### src/rtl/dly_train_pkg.sv
// -----------------------------------------------------------------------------
// dly_train_pkg
// Shared definitions for the I/O delay-line training controller.
//   state_t   : training state machine encoding
//   tap_width : width of a tap index for a given number of taps
//   len_width : width able to hold a run length of 0..num_taps
// -----------------------------------------------------------------------------
package dly_train_pkg;

  typedef enum logic [3:0] {
    ST_IDLE,
    ST_LOAD,
    ST_SETTLE,
    ST_SAMPLE,
    ST_EVAL,
    ST_STEP,
    ST_FINAL,
    ST_CLOAD,
    ST_CSTEP,
    ST_DONE
  } state_t;

  // A single tap still needs one bit so that port vectors never collapse.
  function automatic int tap_width(input int num_taps);
    return (num_taps < 2) ? 1 : $clog2(num_taps);
  endfunction

  function automatic int len_width(input int num_taps);
    return $clog2(num_taps + 1);
  endfunction

endpackage

### src/rtl/dly_window_tracker.sv
// -----------------------------------------------------------------------------
// dly_window_tracker
// Tracks the current run of good taps and the longest run seen so far.
// Ports:
//   clk, rst    : clock, synchronous active-high reset
//   clear       : wipe both current and best runs (start of a sweep)
//   update      : score one tap; good says whether that tap passed
//   close       : end of sweep, fold any open run into the best
//   tap         : index of the tap being scored
//   best_start  : first tap of the longest run
//   best_len    : length of the longest run
// -----------------------------------------------------------------------------
module dly_window_tracker
  import dly_train_pkg::*;
#(
  parameter int NUM_TAPS = 128,
  localparam int TW = tap_width(NUM_TAPS),
  localparam int LW = len_width(NUM_TAPS)
) (
  input  logic          clk,
  input  logic          rst,
  input  logic          clear,
  input  logic          update,
  input  logic          good,
  input  logic          close,
  input  logic [TW-1:0] tap,
  output logic [TW-1:0] best_start,
  output logic [LW-1:0] best_len
);

  logic [TW-1:0] cur_start;
  logic [LW-1:0] cur_len;

  // A run only replaces the best when it is strictly longer, so on a tie the
  // earliest window is kept. A bad tap and the end-of-sweep close are the
  // same event as far as the open run is concerned.
  always_ff @(posedge clk) begin
    if (rst || clear) begin
      cur_start  <= '0;
      cur_len    <= '0;
      best_start <= '0;
      best_len   <= '0;
    end else if ((update && !good) || close) begin
      if (cur_len > best_len) begin
        best_start <= cur_start;
        best_len   <= cur_len;
      end
      cur_len <= '0;
    end else if (update) begin
      if (cur_len == '0) begin
        cur_start <= tap;
      end
      cur_len <= cur_len + LW'(1);
    end
  end

endmodule

### src/rtl/iod_delay_trainer.sv
// -----------------------------------------------------------------------------
// iod_delay_trainer
// Sweeps every tap of a single-bit I/O input delay line, scores each tap
// against a toggling training pattern, finds the longest contiguous window of
// good taps and parks the delay line at its centre.
// Ports:
//   CLK, RST                : lane RX clock, synchronous active-high reset
//   START                   : one-cycle training request (ignored while BUSY)
//   DATA_IN                 : registered lane data
//   DELAY_LINE_OUT_OF_RANGE : delay-line end-of-range flag
//   DELAY_LINE_MOVE/DIRECTION/LOAD : delay-line control pulses
//   BUSY, DONE, LOCKED      : status
//   TAP_OUT, WIN_START, WIN_LEN : training result, valid while DONE
// Optional feature (macro DLY_TRAIN_MAP_EN):
//   TAP_MAP                 : per-tap pass/fail bitmap of the last sweep
// -----------------------------------------------------------------------------
module iod_delay_trainer
  import dly_train_pkg::*;
#(
  parameter int NUM_TAPS      = 128,
  parameter int SETTLE_CYCLES = 8,
  parameter int SAMPLE_CYCLES = 64,
  parameter int MIN_WINDOW    = 4,
  localparam int TW = tap_width(NUM_TAPS),
  localparam int LW = len_width(NUM_TAPS)
) (
  input  logic          CLK,
  input  logic          RST,
  input  logic          START,
  input  logic          DATA_IN,
  input  logic          DELAY_LINE_OUT_OF_RANGE,
  output logic          DELAY_LINE_MOVE,
  output logic          DELAY_LINE_DIRECTION,
  output logic          DELAY_LINE_LOAD,
  output logic          BUSY,
  output logic          DONE,
  output logic          LOCKED,
  output logic [TW-1:0] TAP_OUT,
  output logic [TW-1:0] WIN_START,
  output logic [LW-1:0] WIN_LEN
`ifdef DLY_TRAIN_MAP_EN
  ,
  output logic [NUM_TAPS-1:0] TAP_MAP
`endif
);

  localparam int CW = 16;

  state_t        state;
  logic [TW-1:0] tap;
  logic [TW-1:0] target;
  logic [CW-1:0] cnt;
  logic          prev_bit;
  logic          err;
  logic          gap;

  logic [TW-1:0] best_start;
  logic [LW-1:0] best_len;
  logic [TW-1:0] target_calc;
  logic          locked_calc;

  // The tracker is driven straight from the state so that its registers
  // change on the edge that ends LOAD, EVAL or FINAL respectively.
  dly_window_tracker #(
    .NUM_TAPS (NUM_TAPS)
  ) u_tracker (
    .clk        (CLK),
    .rst        (RST),
    .clear      (state == ST_LOAD),
    .update     (state == ST_EVAL),
    .good       (~err),
    .close      (state == ST_FINAL),
    .tap        (tap),
    .best_start (best_start),
    .best_len   (best_len)
  );

  // Evaluated in CLOAD, one cycle after FINAL has folded the open run in.
  // best_len>>1 never exceeds NUM_TAPS/2, so it fits a tap index.
  always_comb begin
    locked_calc = (best_len >= LW'(MIN_WINDOW));
    target_calc = locked_calc ? (best_start + TW'(best_len >> 1)) : '0;
  end

  // Main sequencer. All delay-line pulses are registered: a pulse is set on
  // the transition into the cycle where it must be seen and falls back to 0
  // by default the cycle after. The centring walk alternates a MOVE cycle
  // with a gap cycle so the delay line sees clean separate steps.
  always_ff @(posedge CLK) begin
    if (RST) begin
      state                <= ST_IDLE;
      tap                  <= '0;
      target               <= '0;
      cnt                  <= '0;
      prev_bit             <= 1'b0;
      err                  <= 1'b0;
      gap                  <= 1'b0;
      DELAY_LINE_MOVE      <= 1'b0;
      DELAY_LINE_DIRECTION <= 1'b0;
      DELAY_LINE_LOAD      <= 1'b0;
      BUSY                 <= 1'b0;
      DONE                 <= 1'b0;
      LOCKED               <= 1'b0;
      TAP_OUT              <= '0;
      WIN_START            <= '0;
      WIN_LEN              <= '0;
    end else begin
      DELAY_LINE_MOVE      <= 1'b0;
      DELAY_LINE_DIRECTION <= 1'b0;
      DELAY_LINE_LOAD      <= 1'b0;
      case (state)
        ST_IDLE, ST_DONE: begin
          if (START) begin
            state           <= ST_LOAD;
            BUSY            <= 1'b1;
            DONE            <= 1'b0;
            DELAY_LINE_LOAD <= 1'b1;
            LOCKED          <= 1'b0;
            TAP_OUT         <= '0;
            WIN_START       <= '0;
            WIN_LEN         <= '0;
          end
        end
        ST_LOAD: begin
          tap   <= '0;
          cnt   <= '0;
          state <= ST_SETTLE;
        end
        ST_SETTLE: begin
          if (cnt == CW'(SETTLE_CYCLES - 1)) begin
            cnt   <= '0;
            state <= ST_SAMPLE;
          end else begin
            cnt <= cnt + CW'(1);
          end
        end
        ST_SAMPLE: begin
          prev_bit <= DATA_IN;
          if (cnt == '0) begin
            err <= 1'b0;
          end else if (DATA_IN == prev_bit) begin
            err <= 1'b1;
          end
          if (cnt == CW'(SAMPLE_CYCLES - 1)) begin
            cnt   <= '0;
            state <= ST_EVAL;
          end else begin
            cnt <= cnt + CW'(1);
          end
        end
        ST_EVAL: begin
          if (tap == TW'(NUM_TAPS - 1) || DELAY_LINE_OUT_OF_RANGE) begin
            state <= ST_FINAL;
          end else begin
            state                <= ST_STEP;
            DELAY_LINE_MOVE      <= 1'b1;
            DELAY_LINE_DIRECTION <= 1'b1;
          end
        end
        ST_STEP: begin
          tap   <= tap + TW'(1);
          state <= ST_SETTLE;
        end
        ST_FINAL: begin
          state           <= ST_CLOAD;
          DELAY_LINE_LOAD <= 1'b1;
        end
        ST_CLOAD: begin
          tap       <= '0;
          gap       <= 1'b0;
          target    <= target_calc;
          TAP_OUT   <= target_calc;
          LOCKED    <= locked_calc;
          WIN_START <= best_start;
          WIN_LEN   <= best_len;
          if (target_calc == '0) begin
            state <= ST_DONE;
            BUSY  <= 1'b0;
            DONE  <= 1'b1;
          end else begin
            state                <= ST_CSTEP;
            DELAY_LINE_MOVE      <= 1'b1;
            DELAY_LINE_DIRECTION <= 1'b1;
          end
        end
        ST_CSTEP: begin
          if (!gap) begin
            tap <= tap + TW'(1);
            gap <= 1'b1;
          end else if (tap == target) begin
            state <= ST_DONE;
            BUSY  <= 1'b0;
            DONE  <= 1'b1;
          end else begin
            gap                  <= 1'b0;
            DELAY_LINE_MOVE      <= 1'b1;
            DELAY_LINE_DIRECTION <= 1'b1;
          end
        end
        default: begin
          state <= ST_IDLE;
          BUSY  <= 1'b0;
        end
      endcase
    end
  end

`ifdef DLY_TRAIN_MAP_EN
  // Pass/fail bitmap: wiped at the start of each sweep, one bit written per
  // evaluated tap, so taps never reached stay 0.
  always_ff @(posedge CLK) begin
    if (RST || state == ST_LOAD) begin
      TAP_MAP <= '0;
    end else if (state == ST_EVAL) begin
      TAP_MAP[tap] <= ~err;
    end
  end
`endif

endmodule

### config.mk
export PLATFORM = ihp-sg13g2
export DESIGN_NAME = iod_delay_trainer
export DESIGN_NICKNAME = d
export VERILOG_FILES = /design/src/rtl/dly_train_pkg.sv /design/src/rtl/dly_window_tracker.sv /design/src/rtl/iod_delay_trainer.sv
export SDC_FILE = /design/constraint.sdc
export NUM_CORES = 1
export LEC_CHECK = 0
export ABC_AREA = 1
export BUFFER_PORTS_ARGS = -buffer_cell sg13g2_buf_1
export CELL_PAD_IN_SITES_DETAIL_PLACEMENT = 0
export CELL_PAD_IN_SITES_GLOBAL_PLACEMENT = 2
export CORE_MARGIN = 30
export CORE_UTILIZATION = 36
export CTS_CLUSTER_DIAMETER = 200
export CTS_CLUSTER_SIZE = 6
export DETAILED_ROUTE_END_ITERATION = 8
export GPL_ROUTABILITY_DRIVEN = 0
export GPL_TIMING_DRIVEN = 0
export PLACE_DENSITY = 0.76
export SLEW_MARGIN = 20
export SYNTH_ARGS = -nofsm -noshare
export SYNTH_HDL_FRONTEND = slang
export SYNTH_SLANG_ARGS = --single-unit
### constraint.sdc
create_clock -name CLK -period 1.4 [get_ports CLK]
set_clock_uncertainty 0.1 [all_clocks]
set_input_delay 0.07 -clock CLK [delete_from_list [all_inputs] [get_ports CLK]]
set_output_delay 0.07 -clock CLK [all_outputs]
set_load 0.01 [all_outputs]
==> key figures, run 1 <==
GRT
  – Grt peak-use layer: Metal2
  – Gr usage total: 5.79%
  – Metal4 global-route usage: 0%
  – Metal2 Resource Use GR: 15.0%
  – Number of global-route vias before repair: between 4000 and 5000
  – First-pass GRT wire length: 30100 um
  – Total grt overflow: 0
  – Largest net degree at the start of global routing: 17
  – Initial antenna violation count: 0
  – Metal3 GRT Util: roughly 8.8%

Final layout
  – Most frequent cells in the layout: 185 x buf_1, 94 x tiehi, 75 x dfrbpq_1, 47 x inv_1, 47 x nor2_1
  – Synth-to-Final Area Change: 45.6%
  – Final net count: ~870
  – Share of layout cells above drive strength 1: 22.6%
  – ANT cells: 0
  – Most common cell after layout, fill and taps aside: buf_1

Yosys
  – Synth Warn #: 1
  – Number of distinct library cells after synthesis: 32
  – Compound-Gate Fraction of Synth Area: approximately 14%
  – Simple-Gate Fraction of Synth Area: around 22%
  – Largest family of logic cells by synthesized area: simple AND/OR/NAND/NOR gates
  – Yosys top cell by area: dfrbpq_1
  – Mux cell area share after synthesis: 0%
  – Synth Area per Inst: 15.6 um^2
  – Share of the synthesized area in the top cell type: roughly 53%
  – Top cells by area, synth: dfrbpq_1 53%, a21oi_1 6.2%, nand2_1 5.3%
  – Yosys reg bits: 94
  – Mapped Area: 0.00861 mm^2
  – Post-Synthesis Cells: 553
  – Post-synthesis xor/xnor area fraction: ~3.4%
  – Sequential-to-total area share from yosys stat: 53.5%

Timing
  – Final setup violating endpoints: about 50
  – Final period util: 116%
  – Setup slack after layout: -0.227 ns
  – Final Max Slew Viols: 0
  – Max-fanout violation count: 1
  – Max Freq: 615 MHz
  – Setup TNS: -5.33 ns
  – Unrepaired setup endpoints after global routing: true
  – Worst-Margin Slew: about 0.26 ns
  – Max-slew headroom: 89.5%
  – Minimum clock period: ~1.6 ns
  – Endpoints failing hold: 0

Pwr
  – Flop pwr share: 48.4%
  – Comb power frac: about a fifth
  – Sw Ratio: 22.3%
  – Power Density: 644 mW/mm^2
  – NetSw: approximately 1800 uW
  – Int Power: roughly 6300 uW
  – Clock share of power: 33.0%
  – Worst vdd ir: about 7100 uV
  – Design Power: 8070 uW
  – Leak Pwr: 0.747 uW

Flow run
  – MaxCap Viol Count: 0

Place
  – Pre-CTS setup slack: -0.553 ns
  – I/O Buffers: 32
  – DPL Wire Length: 13600 um

Die
  – Core Region: between 0.02 and 0.025 mm^2
  – Initial Util: 37.0%
  – IO Pins: 33
  – Die W: 215 um
  – Die Area: 0.0461 mm^2
  – N_taps: 0
  – Row cnt: 40
  – Die Ht: about 210 um

Critical path
  – Reg2Reg Depth: 13
  – WS Path Type: reg2reg
  – CP Launch Type: flop
  – Reg-to-reg setup timing slack: -0.23 ns
  – Critical path endpoint category: flop
  – Arrival @ worst endpoint: between 1.5 and 2 ns
  – Worst-path fanout max: 6
  – Worst EP required: 1.48 ns

Detailed routing
  – Detailed-route via count: 4512
  – WL per Instance: about 22 um
  – Post-route ant nets: 0
  – Drt drc: 0
  – DRT iter0 DRCs: 193
  – First-pass DRT Iterations: 4
  – Vias per cell: 5.14
  – Final wirelength: 19500 um

Min path
  – Min-Delay Path Class: in2reg
  – Worst hold path depth: 5

Clock network
  – Clock slew at reported path FFs: 0.03 ns
  – Clock Path Buffers: 2
  – CTS H-Tree Depth: 4
  – Root Driver: buf_8
  – # clock sinks: between 90 and 100
  – Clock latency on the worst-skew pair: 0.30 ns
  – Total CTS buffers: 17
  – CTS tree: done

Outcome
  – Failing checks: max-fanout violations, negative setup slack
  – Status: finished with violations
final timing paths:
check	endpoint	start
setup reg to reg	u_tracker.best_len[2]$_SDFFE_PP0P_	u_tracker.best_len[2]$_SDFFE_PP0P_
setup / recovery	u_tracker.best_len[2]$_SDFFE_PP0P_	u_tracker.best_len[2]$_SDFFE_PP0P_
hold / removal	DELAY_LINE_DIRECTION$_SDFF_PP0_	DELAY_LINE_OUT_OF_RANGE
hold reg to reg	cnt[2]$_SDFFE_PP0P_	cnt[2]$_SDFFE_PP0P_
sequential cells by signal, indices dropped and copies added, names as in the netlist, 4 cells and up:
name,flops
u_tracker.best_len,8
WIN_START,7
u_tracker.best_start,7
u_tracker.cur_start,7
state,4
WIN_LEN,8
TAP_OUT,7
tap,7
cnt,16
target,7
u_tracker.cur_len,8
Yosys cell counts (all sizes together):
| library cell | n |
|---|---|
| dfrbpq | 94 |
| nand2 | 72 |
| nor2 | 67 |
| inv | 66 |
| a21oi | 60 |
| nor3 | 34 |
| o21ai | 34 |
| buf | 26 |
| a22oi | 20 |
| nor2b | 12 |
| xor2 | 12 |
| nand2b | 10 |
| nand4 | 8 |
| xnor2 | 8 |
| nand3 | 7 |
| a221oi | 6 |
| nor4 | 6 |
| nand3b | 4 |
| a21o | 3 |
| and2 | 2 |
| and3 | 1 |
| tiehi | 1 |
stage by stage:
step                area [um^2]  util [%]  hold slack [ns]  instances
floorplan                  9330         -           0.0690        646
global placement           9560      41.0            0.154        678
detailed placement         9670      41.5            0.165        694
CTS                       12100      52.1           0.0185        852
global route              12500      53.8           0.0561        877
finish                    12500      53.8           0.0450        877
worst max-delay path, cell delays in order (launching register included):
cell and delay [ns]:
dfrbpq_2 0.23, buf_1 0.10, nor2b_2 0.08, nor4_2 0.15, o21ai_1 0.07, a21o_1 0.12, a21o_1 0.11, o21ai_1 0.04
and2_2 0.13, buf_8 0.08, buf_16 0.07, buf_1 0.07, o21ai_1 0.09, a21oi_2 0.07
final cells by class:
| class | count | area (um^2) |
|---|---|---|
| buffer | 19 | 232 |
| clock buffer | 30 | 844 |
| clock inverter | 2 | 10.9 |
| fill | 1344 | 10800 |
| inverter | 66 | 412 |
| multi-input combinational | 366 | 3740 |
| sequential | 94 | 4640 |
| tie | 94 | 682 |
| timing repair buffer | 206 | 1970 |
power groups by stage:
stage / sequential [uW] / combinational [uW] / clock [uW]
after global placement: 3900 / 983 / 0
after global routing: 3910 / 1680 / 2820
final: 3900 / 1500 / 2670
after floorplan: 3900 / 711 / 0
after detailed placement: 3910 / 1010 / 0
after CTS: 3880 / 1320 / 2730
layer usage:
layer   wire length, um  up-vias
Metal5                0        -
Metal4              624        0
Metal3             8020       69
Metal2            10900     1999
Metal1                -     2444
logic make-up (layout without fill, tap and decap cells):
kind of cell / Yosys count / in the layout
buffers and inverters: 92 / 323
DFF: 94 / 94
AOI/OAI and AO/OA: 123 / 123
and+or+nand+nor: 223 / 223
xor gates and xnor gates: 20 / 20
other: 1 / 94
what timing repair did:
action,CTS,global route
hold buffers,6,0
gates resized for setup,110,69
hold endpoints to repair,9,0
pin swaps,40,46
setup buffers,129,63
endpoints found under the setup margin,76,85
Note: power is estimated with default switching activity, not from simulation.
==> inputs of run 2 (changes only) <==
--- a/config.mk
+++ b/config.mk
@@ -16,7 +16,8 @@
 export DETAILED_ROUTE_END_ITERATION = 8
 export GPL_ROUTABILITY_DRIVEN = 0
 export GPL_TIMING_DRIVEN = 0
-export PLACE_DENSITY = 0.76
+export MAX_ROUTING_LAYER = Metal4
+export PLACE_DENSITY_LB_ADDON = 0.3
 export SLEW_MARGIN = 20
 export SYNTH_ARGS = -nofsm -noshare
 export SYNTH_HDL_FRONTEND = slang
==> key figures, run 2 (synthesis gave the netlist of run 1 again) <==
Final layout
  – Synth-to-Final Area Change: 37.5%
  – Post-route insts no fill: about 810
  – Max FFs per register: 16
  – Area taken by multi-input logic gates: 0.00372 mm^2
  – # fillers: 1383
  – Largest register by flop count: cnt
  – Share of layout cells above drive strength 1: 21.6%
  – Sequential cell area: between 0.004 and 0.005 mm^2
  – Final net count: 805
  – ANT cells: 0
  – Core Util, Final: roughly 51%
  – Most common cell after layout, fill and taps aside: buf_1
  – Most frequent cells in the layout: 135 x buf_1, 94 x tiehi, 76 x dfrbpq_1, 51 x inv_1, 49 x nor2_1

GRT
  – Initial antenna violation count: 0
  – Largest net degree at the start of global routing: 17
  – First-pass GRT wire length: 28200 um
  – Gr usage total: 7.49%
  – Number of global-route vias before repair: 4386
  – Total grt overflow: 0

Clock network
  – Clock latency on the worst-skew pair: 0.30 ns
  – CTS tree: done
  – Clock Path Buffers: 2
  – Total CTS buffers: 17
  – # clock sinks: 94
  – Root Driver: buf_8
  – CTS H-Tree Depth: 4
  – Clock slew at reported path FFs: 0.03 ns

Detailed routing
  – Vias per cell: 5.19
  – WL per Instance: between 20 and 25 um
  – Post-route ant nets: 0
  – Drt drc: 0
  – DRT iter0 DRCs: 247
  – First-pass DRT Iterations: 4
  – Final wirelength: 18300 um
  – Detailed-route via count: roughly 4200

Pwr
  – Int Power: 6180 uW
  – Leak Pwr: 0.777 uW
  – Power Density: roughly 670 mW/mm^2
  – NetSw: 1750 uW
  – Worst vdd ir: about 5400 uV
  – Flop pwr share: 49.1%
  – Clock share of power: 33.7%
  – Sw Ratio: 22.0%
  – Comb power frac: 17.3%

Critical path
  – Worst EP required: 1.47 ns
  – Critical path endpoint category: flop
  – CP Launch Type: flop
  – WS Path Type: reg2reg
  – Arrival @ worst endpoint: 1.69 ns
  – Worst-path fanout max: 4

Timing
  – Final setup violating endpoints: 33
  – Max-slew headroom: 89.8%
  – Final Max Slew Viols: 0
  – Max Freq: around 620 MHz
  – Final period util: 115%
  – Hold slack: 0.00675 ns
  – Endpoints failing hold: 0
  – Setup slack after layout: -0.215 ns
  – Unrepaired setup endpoints after global routing: true
  – Minimum clock period: about 1.6 ns
  – Max-fanout violation count: 1
  – Setup TNS: -4.57 ns
  – Worst-Margin Slew: roughly 0.26 ns

Min path
  – Min-Delay Path Class: in2reg

Die
  – Die W: 215 um
  – Die Ht: around 210 um
  – Core Region: 0.0233 mm^2
  – Row cnt: 40
  – Initial Util: 37.0%
  – N_taps: 0
  – Die Area: 0.0461 mm^2
  – IO Pins: 33

Place
  – I/O Buffers: 32
  – Placed instance count: 694
  – DPL Wire Length: 13100 um
  – Pre-CTS setup slack: -0.537 ns

Outcome
  – Status: finished with violations
  – Failing checks: max-fanout violations, negative setup slack

Flow run
  – MaxCap Viol Count: 0
[run 2: area by class of cell]
type	count	share of cell area, %
Clock buffer	29	7.07
Clock inverter	2	0.0920
Buffer	22	2.19
Inverter	66	3.45
Sequential cell	94	39.2
Multi-Input combinational cell	366	31.4
Timing Repair Buffer	139	10.9
Tie cell	94	5.76
[run 2: power groups by stage]
stage / sequential, uW / clock, uW / combinational (uW)
6_report: 3890 / 2670 / 1370
5_1_grt: 3900 / 2830 / 1530
4_1_cts: 3880 / 2730 / 1210
3_5_place_dp: 3910 / 0 / 1000
3_3_place_gp: 3910 / 0 / 973
2_1_floorplan: 3900 / 0 / 711
[run 2: metrics by stage]
step | total power, uW | area (um^2)
after floorplan | 4610 | 9330
after global placement | 4880 | 9560
after detailed placement | 4910 | 9670
after CTS | 7820 | 11400
after global routing | 8260 | 11800
final | 7930 | 11800
[run 2: critical path: stages, from the launching register on]
cell and delay [ns]:
dfrbpq_1 0.18, buf_8 0.08, buf_2 0.08, nor2b_2 0.09, nor4_2 0.16, o21ai_1 0.07, a21o_1 0.11, a21o_1 0.11
o21ai_1 0.04, and2_1 0.10, buf_2 0.09, buf_8 0.08, buf_8 0.07, o21ai_1 0.06, a21oi_1 0.08
[run 2: timing repair]
item | in CTS | in global routing
pin swaps | 33 | 35
endpoints found under the setup margin | 77 | 83
cloned | 0 | 0
setup buffers | 70 | 23
endpoints found under the hold margin | 7 | 0
gates resized for setup | 74 | 66
hold buffers | 3 | 0
[run 2: worst paths after layout]
kind / endpoint / cells after the start / slack [ns] / from
max reg2reg: u_tracker.best_start[3]$_SDFFE_PP0P_ / 14 / -0.22 / u_tracker.best_len[2]$_SDFFE_PP0P_
min: state[1]$_SDFFE_PP0P_ / 5 / 0.007 / DELAY_LINE_OUT_OF_RANGE
min reg2reg: cnt[2]$_SDFFE_PP0P_ / 2 / 0.18 / cnt[2]$_SDFFE_PP0P_
max: u_tracker.best_start[3]$_SDFFE_PP0P_ / 14 / -0.22 / u_tracker.best_len[2]$_SDFFE_PP0P_
[run 2: routing by layer]
layer | GRT usage (%) | wire (um) | vias to the layer above | part of all wire [%]
Metal5 | - | 0 | - | 0
Metal3 | 8.62 | 7870 | 71 | 43
Metal4 | 0.0383 | 467 | 0 | 2.6
Metal1 | - | - | 2329 | -
Metal2 | 13.5 | 9960 | 1811 | 54
==> inputs of run 3 (changes only) <==
--- a/config.mk
+++ b/config.mk
@@ -17,7 +17,7 @@
 export GPL_ROUTABILITY_DRIVEN = 0
 export GPL_TIMING_DRIVEN = 0
 export MAX_ROUTING_LAYER = Metal4
-export PLACE_DENSITY_LB_ADDON = 0.3
+export PLACE_DENSITY_LB_ADDON = 0.15
 export SLEW_MARGIN = 20
 export SYNTH_ARGS = -nofsm -noshare
 export SYNTH_HDL_FRONTEND = slang
==> key figures, run 3 (synthesis gave the netlist of run 1 again) <==
Critical path
  – Critical path endpoint category: flop
  – Crit path max-delay cell type: dfrbpq_2
  – Crit path cell chain: buf_8 > nor2_2 > o21ai_1 > nand2_1 > nand2_2 > xor2_1 > nor3_2 > nor2b_2 > nand2_2 > nand2_2 > nand2_2 > nand2_2 > nand3_1 > nand2b_1 > nor2b_2
  – Top cell by count, worst path: nand2_2
  – Cell family with most CP delay: simple AND/OR/NAND/NOR gates
  – Crit path depth: 15
  – Max incr delay on CP: between 0.15 and 0.2 ns
  – WS Path Type: reg2reg
  – Arrival @ worst endpoint: 1.67 ns
  – Worst EP required: 1.47 ns
  – WP buf/inv: 1
  – CP Launch Type: flop
  – Worst-path fanout max: 7
  – Reg2Reg Depth: 15

Final layout
  – ANT cells: 0
  – Post-route cell area: 0.0123 mm^2
  – Core Util, Final: 53.0%
  – Sequential cell area: between 0.004 and 0.005 mm^2
  – Largest register by flop count: cnt
  – Max FFs per register: 16
  – Area taken by multi-input logic gates: 0.00370 mm^2
  – Most common cell after layout, fill and taps aside: buf_1
  – Most frequent cells in the layout: 159 x buf_1, 94 x tiehi, 77 x dfrbpq_1, 52 x a21oi_1, 48 x nor2_1
  – # fillers: 1373
  – Final net count: approximately 850
  – Share of layout cells above drive strength 1: 23.1%
  – Synth-to-Final Area Change: 43.4%

Timing
  – Endpoints failing hold: 0
  – Hold slack: 0.188 ns
  – Worst-Margin Slew: about 0.25 ns
  – Final Max Slew Viols: 0
  – Unrepaired setup endpoints after global routing: true
  – Minimum clock period: 1.59 ns
  – Max-fanout violation count: 1
  – Final period util: 114%
  – Max-slew headroom: between 90% and 100%
  – Setup slack after layout: -0.191 ns
  – Final setup violating endpoints: 39
  – Max Freq: 628 MHz

Detailed routing
  – Vias per cell: 5.22
  – WL per Instance: 22.7 um
  – Drt drc: 0
  – First-pass DRT Iterations: 4
  – DRT iter0 DRCs: 263
  – Final wirelength: ~20000 um
  – Detailed-route via count: 4481
  – Post-route ant nets: 0

Pwr
  – Leak Pwr: 0.751 uW
  – Worst vdd ir: ~14000 uV
  – Power Density: 663 mW/mm^2

Clock network
  – Clock slew at reported path FFs: 0.03 ns
  – Clock Path Buffers: 2
  – CTS H-Tree Depth: 4
  – CTS tree: done
  – Root Driver: buf_8
  – # clock sinks: 94
  – Clock latency on the worst-skew pair: 0.31 ns
  – Total CTS buffers: 17

Die
  – Die Area: 0.0461 mm^2
  – Row cnt: 40
  – N_taps: 0
  – Die Ht: 215 um
  – IO Pins: 33
  – Die W: about 210 um
  – Core Region: 0.0233 mm^2
  – Initial Util: a little under two fifths

GRT
  – Largest net degree at the start of global routing: 17
  – First-pass GRT wire length: 30400 um
  – Total grt overflow: 0
  – Gr usage total: under 10%
  – Number of global-route vias before repair: about 4600
  – Initial antenna violation count: 0

Min path
  – Min-Delay Path Class: reg2reg
  – Worst hold path depth: 2

Outcome
  – Status: finished with violations
  – Failing checks: max-fanout violations, negative setup slack

Place
  – Placed Area: 0.00967 mm^2
  – DPL Wire Length: 13300 um
  – I/O Buffers: 32
  – Pre-CTS setup slack: -0.544 ns

Flow run
  – MaxCap Viol Count: 0
==> run 3: changes by cell type in the layout (fill, tap and decap cells not counted), sizes merged <==
cell,delta
buf,+45
dlygate4sd3,+1
==> run 3: metal layers <==
metal	vias up	GRT usage (%)	wire, um
Metal1	2421	-	-
Metal2	1968	15.1	10700
Metal3	92	8.85	8160
Metal4	0	0.0958	634
Metal5	-	-	0
==> run 3: timing repair <==
| item | CTS | global route |
|---|---|---|
| cloned | 0 | 0 |
| gates resized for setup | 89 | 80 |
| endpoints found under the setup margin | 77 | 87 |
| setup buffers | 143 | 34 |
| endpoints found under the hold margin | 7 | 0 |
| pin swaps | 42 | 46 |
| hold buffers | 4 | 0 |
==> run 3: cell type report <==
class,count,area share [%]
Sequential cell,94,37.6
Tie cell,94,5.53
Multi-Input combinational cell,366,30.0
Buffer,25,2.66
Timing Repair Buffer,182,14.1
Clock inverter,2,0.0882
Clock buffer,29,6.78
Inverter,66,3.32
==> run 3: power breakdown <==
| group | internal, uW | total, uW | switching, uW |
|---|---|---|---|
| logic | 705 | 1620 | 918 |
| clock network | 1810 | 2670 | 856 |
| registers | 3820 | 3890 | 69.1 |
| total | 6340 | 8180 | 1840 |
==> run 3: stage by stage <==
step / power [uW] / std cells / TNS [ns]
floorplan: 4610 / 646 / -0.122
global placement: 4890 / 678 / -13.81
detailed placement: 4920 / 694 / -18.40
CTS: 7920 / 867 / -5.53
global route: 8520 / 858 / -9.23
finish: 8180 / 858 / -4.26
==> run 3: path summary, 6_finish.rpt <==
path / to / startpoint / slack, ns
worst max-delay path: BUSY$_SDFFE_PP0P_ / u_tracker.best_len[2]$_SDFFE_PP0P_ / -0.19
worst min-delay path: u_tracker.best_start[5]$_SDFFE_PP0P_ / u_tracker.cur_start[5]$_SDFFE_PP0P_ / 0.19
worst max register to register: BUSY$_SDFFE_PP0P_ / u_tracker.best_len[2]$_SDFFE_PP0P_ / -0.19
worst min register to register: u_tracker.best_start[5]$_SDFFE_PP0P_ / u_tracker.cur_start[5]$_SDFFE_PP0P_ / 0.19
==> run 3: tightest hold or removal path, cell delays in order (launching register included) <==
cell      delay, ns
dfrbpq_1       0.17
inv_1          0.04
a21oi_1        0.05
